**config.mk**
```make
export PLATFORM = asap7
export DESIGN_NAME = pipe_elastic_slice
export DESIGN_NICKNAME = d
export VERILOG_FILES = /design/src/rtl/pipe_elastic_slice.sv
export SDC_FILE = /design/constraint.sdc
export NUM_CORES = 1
export LEC_CHECK = 0
export BUFFER_PORTS_ARGS = -buffer_cell BUFx2_ASAP7_75t_R
export CAP_MARGIN = 5
export CORE_ASPECT_RATIO = 2
export CORE_MARGIN = 1
export CORE_UTILIZATION = 50
export CORNER = TC
export DETAILED_ROUTE_END_ITERATION = 10
export GPL_TIMING_DRIVEN = 0
export PLACE_DENSITY = 0.81
export SYNTH_ARGS = -nofsm -noshare
export SYNTH_HDL_FRONTEND = slang
export SYNTH_SLANG_ARGS = --single-unit
```
**constraint.sdc**
```tcl
# times in ps, capacitances in fF
create_clock -name CLK -period 430 [get_ports CLK]
set_clock_uncertainty 15 [all_clocks]
set_input_delay 21.5 -clock CLK [delete_from_list [all_inputs] [get_ports CLK]]
set_output_delay 21.5 -clock CLK [all_outputs]
set_load 1 [all_outputs]
```
**src/rtl/pipe_elastic_slice.sv**
```systemverilog
// pipe_elastic_slice
//
// Elastic pipeline boundary stage. This is a valid/ready FIFO slice of
// configurable width and depth, with an optional same-cycle bypass and a
// synchronous flush. It never drops or duplicates a beat, except on flush
// or reset.
//
// None of the outputs depend combinationally on deq_ready, so no ready
// path crosses the boundary. The cost is that a full slice refuses an
// enqueue even when a dequeue fires in the same cycle.
//
// Parameters
//   WIDTH   payload bits per entry (>= 1)
//   DEPTH   number of entries (>= 1; need not be a power of two)
//   BYPASS  1: an empty slice forwards enq -> deq in the same cycle
//
// Ports
//   CLK        clock
//   RST        asynchronous reset, active high
//   enq_valid  upstream beat valid
//   enq_data   upstream payload
//   enq_ready  slice accepts a beat this cycle
//   deq_valid  downstream beat valid
//   deq_data   head entry, or enq_data when bypassing
//   deq_ready  downstream accepts
//   flush      discard all contents at the next edge
//   count      current occupancy

module pipe_elastic_slice #(
   parameter int unsigned WIDTH  = 32,
   parameter int unsigned DEPTH  = 2,
   parameter int unsigned BYPASS = 0
) (
   input  logic                       CLK,
   input  logic                       RST,
   input  logic                       enq_valid,
   input  logic [WIDTH-1:0]           enq_data,
   output logic                       enq_ready,
   output logic                       deq_valid,
   output logic [WIDTH-1:0]           deq_data,
   input  logic                       deq_ready,
   input  logic                       flush,
   output logic [$clog2(DEPTH+1)-1:0] count
);

   localparam int unsigned CW       = $clog2(DEPTH + 1);
   localparam int unsigned PW       = (DEPTH > 1) ? $clog2(DEPTH) : 1;
   localparam bit          BypassEn = (BYPASS != 0);

   logic [WIDTH-1:0] mem_q [DEPTH];
   logic [PW-1:0]    head_q, head_d;
   logic [PW-1:0]    tail_q, tail_d;
   logic [CW-1:0]    count_q, count_d;
   logic             mem_we;

   logic             full, empty;
   logic             enq_fire, deq_fire, bypass_fire;

   // Explicit wrap: with a non-power-of-2 depth the natural pointer
   // overflow would land on an entry that does not exist.
   function automatic logic [PW-1:0] ptr_inc(input logic [PW-1:0] ptr);
      logic [PW-1:0] nxt;
      if (DEPTH == 1) begin
         nxt = '0;
      end else if (ptr == PW'(DEPTH - 1)) begin
         nxt = '0;
      end else begin
         nxt = ptr + PW'(1);
      end
      return nxt;
   endfunction

   assign full  = (count_q == CW'(DEPTH));
   assign empty = (count_q == '0);

   // ------------------------------------------------------------------
   // Handshake outputs
   // ------------------------------------------------------------------
   always_comb begin
      enq_ready = ~RST & ~flush & ~full;
      deq_valid = ~flush & (~empty | (BypassEn & enq_valid));
      // The enq_data path exists only when bypass is enabled. Otherwise
      // the head entry is shown, which is 0 straight out of reset.
      if (BypassEn && empty) begin
         deq_data = enq_data;
      end else begin
         deq_data = mem_q[head_q];
      end
   end

   assign enq_fire    = enq_valid & enq_ready;
   assign deq_fire    = deq_valid & deq_ready;
   // The beat passes straight through, so no state changes.
   assign bypass_fire = BypassEn & empty & enq_fire & deq_fire;

   assign count = count_q;

   // ------------------------------------------------------------------
   // Next-state logic
   // ------------------------------------------------------------------
   always_comb begin
      head_d  = head_q;
      tail_d  = tail_q;
      count_d = count_q;
      mem_we  = 1'b0;

      if (flush) begin
         // Both valids are gated during flush, so no fire can coincide
         // with it. The memory contents are left as they are.
         head_d  = '0;
         tail_d  = '0;
         count_d = '0;
      end else if (!bypass_fire) begin
         if (enq_fire) begin
            mem_we = 1'b1;
            tail_d = ptr_inc(tail_q);
         end
         if (deq_fire) begin
            head_d = ptr_inc(head_q);
         end
         unique case ({enq_fire, deq_fire})
            2'b10:   count_d = count_q + CW'(1);
            2'b01:   count_d = count_q - CW'(1);
            default: count_d = count_q;
         endcase
      end
   end

   // ------------------------------------------------------------------
   // State registers
   // ------------------------------------------------------------------
   always_ff @(posedge CLK or posedge RST) begin
      if (RST) begin
         head_q  <= '0;
         tail_q  <= '0;
         count_q <= '0;
      end else begin
         head_q  <= head_d;
         tail_q  <= tail_d;
         count_q <= count_d;
      end
   end

   // The storage is reset too, so deq_data reads as 0 while RST is high.
   always_ff @(posedge CLK or posedge RST) begin
      if (RST) begin
         for (int i = 0; i < DEPTH; i++) begin
            mem_q[i] <= '0;
         end
      end else if (mem_we) begin
         mem_q[tail_q] <= enq_data;
      end
   end

endmodule

```
* After elaboration in Yosys (flattened, before gate mapping)
Cells that the tools add are included.
Word-level totals: word-level logic and storage cells 47, input port bits 37, register bits after elaboration 68
Cells by class: add/subtract/negate cells 4, reduce and logical (&&, ||, !) cells 5, bitwise logic cells 11, multiplexer cells 16, eq/ne operators 3, magnitude comparators 3
Operators with widths (count):
- $mux 32 | 4
- $bwmux 64 | 1
- $demux 32 s1 | 1
- $mux 1 | 8
- $and 1x1->1 | 5
- $eq 2x2->1 const B | 2
- $ge 2x2->1 const B | 2
- $not 1->1 | 4
- $not 1->2 | 2
- $pmux 2 s2 | 1
- $reduce_bool 2->1 | 2
- $reduce_bool 3->1 | 1
- $add 1x1->1 const B | 2
- $add 2x1->2 const B | 1
- $eq 2x1->1 const B | 1
- $logic_not 2->1 | 1
- $lt 2x1->1 const B | 1
- $mux 2 | 1
- $sub 2x1->2 const B | 1
- $logic_and 1x1->1 | 1

* Depth between registers and ports, before layout
Gate-level depths: netlist of the first run.
word-level depth 7, depth in mapped cells 6, gate-level depth less buffers 4

* Worst setup path after synthesis of the first run
No wires, ideal clock.
path kind input -> register, start point input RST, end point register count_q[1], in the netlist count[1], path buffers 0, arrival 336.6 ps, cell stages on the path 4, library setup time 21.5 ps, path slack 56.9 ps, path through INVx1 AND4x1 AO21x1 AO32x1
Between the ends: word-level cells in the longest chain between the ends 7
Ends and longest elaborated chain:
- start: declaration | line 35 | input logic RST,
- $not 1->1 * | line 80 | enq_ready = ~RST & ~flush & ~full;
- $and 1x1->1 * (2 in a row) | line 80
- $and 1x1->1 * | line 91 | assign enq_fire = enq_valid & enq_ready;
- $eq 2x1->1 or $eq 2x2->1 (tied branches) | line 121 | unique case ({enq_fire, deq_fire})
- $pmux 2 s2 | line 121
- $mux 2 | line 107 | if (flush) begin
- end signal: assignment | line 140 | count_q <= count_d;
- end: declaration | line 53 | logic [CW-1:0] count_q, count_d;
Every way passes the cells marked *; elsewhere a longest branch is shown, timed or not. A chain may end at the register's enable or synchronous reset.

* Worst setup path in the final report of the first run
start point register head_q, end point output deq_data[3]
Between the ends: word-level cells in the longest chain between the ends 4
Ends and longest elaborated chain:
- start: declaration | line 51 | logic [PW-1:0] head_q, head_d;
- start signal: assignment | line 134 | head_q <= '0;
- start signal: assignment | line 138 | head_q <= head_d;
- $not 1->2 (not written as such) | line 87 | deq_data = mem_q[head_q];
- $mux 32 (not written as such) (3 in a row) | line 87
- end: declaration | line 40 | output logic [WIDTH-1:0] deq_data,
No other way between the ends. The select of a mux whose other input is x is not followed.

==> results of run 1 <==
power groups by stage:
stage          registers (mW)  logic, mW  clock network (mW)
2_1_floorplan           0.269      0.196                   0
3_3_place_gp            0.271      0.242                   0
3_5_place_dp            0.271      0.248                   0
4_1_cts                 0.266      0.272               0.152
5_1_grt                 0.269      0.290               0.159
6_report                0.266      0.278               0.152
worst max-delay path, delay by kind of cell, from the launching register on:
family / cells / cell delay [ps]
flops: 1 / 61
compound gates: 1 / 25
buf+inv: 3 / 106
simple gates: 1 / 23
repair_timing:
| item | CTS | global route |
|---|---|---|
| resized for setup | 0 | 0 |
| endpoints found under the hold margin | 136 | 31 |
| hold buffers | 94 | 20 |
| setup buffers | 0 | 0 |
final timing paths:
kind                         startpoint          end  slack (ps)  cells past startpoint
max                              head_q  deq_data[3]         112                      5
min                        enq_data[24]    mem_q[56]           3                      4
max reg2reg                    count[0]    mem_q[33]         125                      6
min reg2reg                    mem_q[5]     mem_q[5]          67                      3
max in group asynchronous           RST    mem_q[42]         353                      5
min in group asynchronous           RST     count[1]          13                      5
routing by layer:
layer / share of wire [%] / GRT usage [%] / vias up
M1: - / - / 1695
M2: 29 / 17.5 / 2293
M3: 59 / 25.6 / 245
M4: 7.4 / 2.40 / 57
M5: 4.1 / 3.33 / 0
M6: 0 / 0 / 0
M7: 0 / 0 / -
sequential cells by signal (all words and copies together) (netlist names):
register and cells:
head_q 1, count 2, tail_q 1, mem_q 64
stage by stage:
step	util, %	instances	hold WS, ps
2_1_floorplan	-	449	15.3
3_3_place_gp	62.7	625	35.0
3_5_place_dp	63.4	627	23.0
4_1_cts	72.3	737	0.139
5_1_grt	73.7	757	0.321
6_report	73.7	757	2.88
logic make-up (layout without fill, tap and decap cells):
| kind of cell | Yosys count | in the layout | synth area share [%] |
|---|---|---|---|
| xor+xnor | 1 | 1 | 0.311 |
| compound gates | 167 | 167 | 31.3 |
| other cells | 1 | 68 | 0.0849 |
| simple gates | 46 | 46 | 7.89 |
| buf+inv | 99 | 303 | 10.4 |
| flops | 68 | 68 | 50.0 |
area by class of cell:
type	count	area [um^2]
tie cells	68	2.97
well taps	104	3.03
flip-flops and latches	68	25.8
repair buffers	188	14.2
plain buffers	27	2.17
multi-input cells	214	20.4
fillers	521	26.3
inverters	72	3.21
clock inverters	1	0.0875
clock buffers	15	1.98
cells in the final DEF (no fill, tap or decap), types with 2 or more instances in the layout:
cell / n
BUFx2: 208
OA21x2: 98
INVx1: 70
DFFASRHQNx1: 68
TIEHIx1: 68
AO21x1: 66
NAND2x1: 35
BUFx4: 9
BUFx3: 4
BUFx10: 4
OR3x1: 3
INVx4: 2
OA211x2: 2
BUFx6f: 2
AND4x1: 2
AND2x2: 2
AND3x1: 2
BUFx16f: 2
==> impl_metrics.yaml, run 1 <==
worst_setup_path:
  required_ps: 394
  crit_path_max_incr_delay_ps: 61
  critical-path-slowest-cell: "DFFASRHQNx1"
  crit_type: "reg -> out"
  crit_arrival_ps: 282
  path_cells: "BUFx2, BUFx2, NAND2x1, OA21x2, BUFx2"
  cp_common_cell: "BUFx2"
  start_kind: "register"
  end_kind: "primary output"
  cp_max_fo: 10
power:
  internal_power_mw: 0.495
  seq_power_share_pct: 38.2
  p_sw_share_pct: 28.9
  clockPowerShare_pct: 21.9
  total_power_mw: 0.696
  p_sw_mw: 0.202
  ir_worst_vdd_mv: 2.39
  comb_power_share_pct: 39.9
  p_leak_nw: 51.7
  power_density_mw_per_mm2: 9440
synthesis:
  synthArstFlopShare_pct: 100
  synthTopCellsByArea: "DFFASRHQNx1, OA21x2, AO21x1, INVx1, NAND2x1"
  synth_top_area_share_pct: 50.0
  netlist_area_um2: 51.5
  ys_seq_area_share_pct: 50.0
  syn-instance-count: 382
  synthTopCellsByCount: "OA21x2, INVx1, DFFASRHQNx1"
  synth_ff_type: "DFFASRHQNx1"
  ys_ff_latch: 68
  synth_cell_types: 19
  synth_warnings: 1
  yosysMostFrequentCell: "OA21x2"
  yosys.area.top_type: "DFFASRHQNx1"
  syn_avg_cell_area_um2: 0.135
floorplanning:
  num_rows: 52
  chipHeight_um: 16.4
  fp.coreArea_um2: 100
  dieArea_um2: 150
  fp.dieW_um: 9.18
  boundaryPins: 73
  initial_utilization_pct: 51.5
routing:
  drc: 0
  routed-wl-m4_um: 92
  drt_pass1_iterations: 3
  routed_wl_um: 1240
  drt-wirelength-per-cell_um: 1.63
  wl_m3_um: 734
  vias: 4290
  vias_per_cell: 5.67
  drt_iter0_drc: 29
  wl_m2_um: 358
  ant_nets: 0
placed_design:
  place_ws_ps: 149
  gp_congestion: 0.559
  dpl_cell_area_um2: 63.4
  port_buffers: 72
  dpl.hpwl_um: 849
timing:
  period_share_pct: 74.0
  slew_viol_final: 0
  rsz0062_at_grt: "false"
  setup_tns_ps: 0
  setup_viol: 0
  setup_slack_ps: 112
  slew_headroom_pct: 79.0
  tightest_slew_ps: 67.3
  timing_hold_violations_final: 0
  min_period_ps: 318
  max_freq_mhz: 3140
cts:
  htree_levels: 3
  ctsRootBufferMaster: "BUFx4"
  clock_latency_ps: 61
  clock-sinks: 68
  cts_buffers: 9
  cts_tree: "done"
  clock_tree.buffer_depth: 2
  clk_pin_slew_ps: 21
worst_hold_path:
  hp-class: "in -> reg"
finish:
  fin_area_um2: 73.8
  area_growth_pct: 43.2
  drive_above_1_share_pct: 51.5
  antenna_cells: 0
  nNetsFinal: 685
grt:
  grt_pass1_wl_um: 1960
  grt_pass1_vias: 4329
  grt_max_degree: 34
  grt_use_total_pct: 10.2
  grt_overflow: 0
job:
  drv_cap: 0
status:
  status: "finished, final reports clean"
Power figures use the tool's default switching activity.
==> inputs of run 2 (changes only) <==
--- a/config.mk
+++ b/config.mk
@@ -13,7 +13,7 @@
 export CORNER = TC
 export DETAILED_ROUTE_END_ITERATION = 10
 export GPL_TIMING_DRIVEN = 0
-export PLACE_DENSITY = 0.81
+export PLACE_DENSITY = 0.84
 export SYNTH_ARGS = -nofsm -noshare
 export SYNTH_HDL_FRONTEND = slang
 export SYNTH_SLANG_ARGS = --single-unit
==> constraint.sdc (replaced) <==
# times in ps, capacitances in fF
create_clock -name CLK -period 270 [get_ports CLK]
set_clock_uncertainty 15 [all_clocks]
set_input_delay 13.5 -clock CLK [delete_from_list [all_inputs] [get_ports CLK]]
set_output_delay 13.5 -clock CLK [all_outputs]
set_load 1 [all_outputs]
==> run 2 against run 1 <==
Global-route usage rose by 0.074 points. Hold slack improved by 5.0 ps. Sequential power increased by 59%. Sequential share of layout area is 0.14 points higher. Register-to-register slack got worse by 120 ps. Critical path depth stayed put. Utilization shrank 0.29 points. Clock power increased by 12%. Largest cell class unchanged. Highest routed layer unchanged.
==> impl_metrics.yaml, run 2 (same netlist as run 1, synthesis figures left out) <==
power:
  total_power_mw: 1.03
  p_leak_nw: 52.8
  power_density_mw_per_mm2: 14000
  ir_worst_vdd_mv: 3.52
finish:
  drive_above_1_share_pct: 51.0
  final_common_cell: "BUFx2"
  final_util_pct: 73.4
  fin_cells: 751
  largest_reg_flops: 64
  fin_area_um2: 73.5
  largest_register: "mem_q"
  nFillCells: 526
  antenna_cells: 0
  layout_common_cells: "BUFx2, OA21x2, INVx1, DFFASRHQNx1, TIEHIx1"
  area_growth_pct: 42.6
  nNetsFinal: 683
timing:
  max_freq_mhz: 3730
  period_share_pct: 99.2
  slew_headroom_pct: 82.3
  timing_hold_violations_final: 0
  min_period_ps: 268
  tightest_slew_ps: 56.5
  rsz0062_at_grt: "true"
  setup_viol: 0
  slew_viol_final: 0
routing:
  drc: 0
  vias: 4354
  routed_wl_um: 1220
  drt_pass1_iterations: 4
  vias_per_cell: 5.80
  drt_iter0_drc: 77
  ant_nets: 0
  drt-wirelength-per-cell_um: 1.62
floorplanning:
  fp.dieW_um: 9.18
  dieArea_um2: 150
  num_rows: 52
  fp.coreArea_um2: 100
  chipHeight_um: 16.4
  boundaryPins: 73
  initial_utilization_pct: 51.5
job:
  drv_cap: 0
placed_design:
  dpl.hpwl_um: 828
  port_buffers: 72
  dp_cells: 625
  dpl_cell_area_um2: 62.8
  gp_congestion: 0.536
grt:
  busiest_layer: "M3"
  grt_overflow: 0
  grt_pass1_wl_um: 1970
  use_m4_pct: 2.35
  m3_usage_pct: 24.5
  use_m2_pct: 18.8
  grt_max_degree: 72
  grt_pass1_vias: 4322
  grt_use_total_pct: 10.3
cts:
  clk_pin_slew_ps: 20
  clock_tree.buffer_depth: 2
  cts_tree: "done"
  htree_levels: 3
  clock_latency_ps: 61
  ctsRootBufferMaster: "BUFx4"
  clock-sinks: 68
  cts_buffers: 9
worst_setup_path:
  start_kind: "register"
  cp_max_fo: 10
  worst-path-buf-inv: 3
  critical-path-slowest-cell: "DFFASRHQNx1"
  crit_arrival_ps: 239
  end_kind: "primary output"
  crit_path_max_incr_delay_ps: 65
  crit_family: "buffers and inverters"
  required_ps: 242
  crit_type: "reg -> out"
  path_cells: "BUFx6f, BUFx12f, NAND2x1, OA21x2, BUFx2"
status:
  status: "finished, final reports clean"
worst_hold_path:
  hp-class: "in -> async"
[run 2: cell count changes in the layout (fill, tap and decap cells not counted), sizes merged]
cell	delta
BUF	-5
INV	-1
[run 2: layout make-up]
class | count | area, um^2 | area share, %
Buffer | 27 | 2.78 | 3.79
Inverter | 72 | 3.21 | 4.36
Tap cell | 104 | 3.03 | 4.13
Clock buffer | 12 | 1.24 | 1.69
Sequential cell | 68 | 25.8 | 35.1
Timing Repair Buffer | 186 | 14.1 | 19.2
Tie cell | 68 | 2.97 | 4.05
Multi-Input combinational cell | 214 | 20.4 | 27.7
[run 2: power breakdown]
group	total [mW]	internal (mW)	switching (mW)
Sequential	0.424	0.385	0.0383
Combinational	0.433	0.258	0.175
Clock	0.170	0.0794	0.0910
[run 2: path summary, 6_finish.rpt]
check	startpoint	end	slack, ps	cells after the start
min in group CLK	enq_valid	count[0]	10	4
max in group asynchronous	RST	mem_q[58]	173	6
worst min register to register	mem_q[7]	mem_q[7]	67	3
worst max register to register	count[0]	mem_q[62]	3	6
worst max-delay path	head_q	deq_data[1]	2	5
worst min-delay path	RST	mem_q[63]	8	5
[run 2: layer usage]
metal / up-vias / routed length, um
M3: 304 / 698
M4: 55 / 107
M1: 1687 / -
M6: 0 / 0
M2: 2308 / 358
M7: - / 0
M5: 0 / 52
[run 2: stage by stage]
stage / hold WS (ps) / setup WS, ps / TNS, ps
finish: 7.92 / 2.23 / 0
global placement: 27.1 / -28.2 / -229
CTS: 3.31 / -5.37 / -72.7
detailed placement: 27.3 / -30.5 / -345
global route: 4.31 / -7.77 / -139
floorplan: 7.28 / 12.1 / 0
[run 2: tightest hold or removal path: stages]
cell	delay, ps
BUFx2	15
BUFx2	21
BUFx2	20
INVx2	14
BUFx16f	29
[run 2: repair_timing]
| item | 4_1_cts | 5_1_grt |
|---|---|---|
| resized for setup | 7 | 13 |
| endpoints found under the hold margin | 68 | 38 |
| hold buffers | 104 | 3 |
| endpoints found under the setup margin | 92 | 68 |
| setup buffers | 4 | 1 |
| pin swaps | 0 | 1 |
==> inputs of run 3 (changes only) <==
--- a/config.mk
+++ b/config.mk
@@ -9,11 +9,11 @@
 export CAP_MARGIN = 5
 export CORE_ASPECT_RATIO = 2
 export CORE_MARGIN = 1
-export CORE_UTILIZATION = 50
+export CORE_UTILIZATION = 44
 export CORNER = TC
 export DETAILED_ROUTE_END_ITERATION = 10
 export GPL_TIMING_DRIVEN = 0
-export PLACE_DENSITY = 0.84
+export PLACE_DENSITY = 0.76
 export SYNTH_ARGS = -nofsm -noshare
 export SYNTH_HDL_FRONTEND = slang
 export SYNTH_SLANG_ARGS = --single-unit
==> run 3 against run 2 <==
Clock-buffer cell count up 3. Global-route usage shrank 0.93 points. Critical endpoint unchanged. Non-clock buffer count up 3. Critical path type unchanged. Worst setup slack got worse by 1.5 ps. Critical path depth did not move. First-iteration DRC count shrank 14%. Hold slack improved by 1.2 ps. Sequential share of layout area fell by 0.66 points.
==> impl_metrics.yaml, run 3 (same netlist as run 1, synthesis figures left out) <==
power:
  p_sw_share_pct: 28.7
  p_leak_nw: 54.8
  internal_power_mw: 0.774
  p_sw_mw: 0.311
  clockPowerShare_pct: 20.9
  seq_power_share_pct: 39.1
  comb_power_share_pct: 40.0
  ir_worst_vdd_mv: 3.33
  total_power_mw: 1.09
  power_density_mw_per_mm2: 14500
worst_setup_path:
  cp-startpoint: "head_q"
  start_kind: "register"
  crit_path_max_incr_delay_ps: 66
  required_ps: 242
  cp_max_fo: 10
  path_cells: "BUFx6f, BUFx12f, NAND2x1, OA21x2, BUFx2"
  crit_type: "reg -> out"
  worst-path-buf-inv: 3
  crit_family: "buffers and inverters"
  r2r_start: "count[0]"
  crit_arrival_ps: 241
  cp.depth: 5
  ff2ff_path_depth: 6
  critical-path-slowest-cell: "DFFASRHQNx1"
  end_kind: "primary output"
cts:
  clock_tree.buffer_depth: 2
  cts_buffers: 9
  clock_latency_ps: 62
  clk_pin_slew_ps: 21
  htree_levels: 3
  ctsRootBufferMaster: "BUFx4"
  cts_tree: "done"
  clock-sinks: 68
timing:
  max_freq_mhz: 3710
  timing_hold_violations_final: 0
  rsz0062_at_grt: "true"
  period_share_pct: 99.7
  setup_viol: 0
  slew_headroom_pct: 67.2
  min_period_ps: 269
  slew_viol_final: 0
  tightest_slew_ps: 105
routing:
  vias: 4270
  drt_pass1_iterations: 3
  vias_per_cell: 5.58
  wl_m3_um: 683
  wl_m2_um: 365
  drt-wirelength-per-cell_um: 1.57
  ant_nets: 0
  drt_iter0_drc: 66
  drc: 0
  routed_wl_um: 1200
  routed-wl-m4_um: 102
floorplanning:
  num_rows: 56
  boundaryPins: 73
  dieArea_um2: 167
  fp.dieW_um: 9.65
  fp.coreArea_um2: 115
  chipHeight_um: 17.3
  initial_utilization_pct: 44.8
finish:
  largest_register: "mem_q"
  final_common_cell: "BUFx2"
  largest_reg_flops: 64
  area_growth_pct: 45.3
  layout_common_cells: "BUFx2, OA21x2, INVx1, DFFASRHQNx1, TIEHIx1"
  drive_above_1_share_pct: 51.9
  final_util_pct: 65.1
  antenna_cells: 0
  nFillCells: 655
  nNetsFinal: 686
grt:
  grt_pass1_vias: 4457
  grt_max_degree: 72
  grt_overflow: 0
  grt_pass1_wl_um: 1990
  grt_use_total_pct: 9.34
placed_design:
  port_buffers: 72
  gp_congestion: 0.528
  dpl.hpwl_um: 848
status:
  status: "finished, final reports clean"
worst_hold_path:
  min-delay-start: "enq_valid"
  hp-class: "in -> reg"
  hold_depth: 4
job:
  drv_cap: 0
[run 3: path summary, 6_finish.rpt]
kind | endpoint | slack [ps]
min reg2reg | mem_q[1] | 68
max | deq_data[1] | 0.7
max in group asynchronous | mem_q[0] | 120
min | count[0] | 9
min in group asynchronous | mem_q[10] | 13
max reg2reg | mem_q[45] | 7
[run 3: worst min-delay path, stage by stage]
cell and delay [ps]:
BUFx2 20, AND4x1 19, OR4x1 30, AND2x2 19
[run 3: area by class of cell]
class / count / area [um^2] / area share [%]
plain buffers: 27 / 2.92 / 3.89
well taps: 112 / 3.27 / 4.36
inverters: 72 / 3.21 / 4.28
repair buffers: 189 / 14.3 / 19.2
multi-input cells: 214 / 20.5 / 27.4
tie cells: 68 / 2.97 / 3.97
flip-flops and latches: 68 / 25.8 / 34.4
clock buffers: 15 / 1.90 / 2.53
[run 3: through the flow]
step	instance area [um^2]	TNS, ps	instances	hold WS, ps	setup slack [ps]
5_1_grt	74.9	-237	765	4.97	-9.09
3_5_place_dp	63.0	-448	633	27.2	-33.6
2_1_floorplan	54.5	0	449	7.28	12.1
3_3_place_gp	63.0	-268	633	27.1	-28.7
4_1_cts	73.1	0	756	3.13	0.0431
6_report	74.9	0	765	9.09	0.738
[run 3: repair_timing]
item,CTS,global route
setup endpoints to repair,92,72
gates cloned,0,1
hold buffers,104,4
pin swaps,0,2
endpoints found under the hold margin,68,24
setup buffers,4,2
gates resized for setup,12,21
[run 3: power groups by stage]
| stage | Combinational [mW] | Clock (mW) | Sequential [mW] |
|---|---|---|---|
| finish | 0.434 | 0.226 | 0.424 |
| global route | 0.456 | 0.237 | 0.428 |
| CTS | 0.424 | 0.227 | 0.424 |
| detailed placement | 0.392 | 0 | 0.432 |
| global placement | 0.387 | 0 | 0.430 |
| floorplan | 0.311 | 0 | 0.427 |
[run 3: metal layers]
metal	part of all wire (%)	global-route usage, %
M4	8.5	2.68
M2	30	16.9
M3	57	21.9
M7	0	0
M6	0	0
M5	4.2	3.41
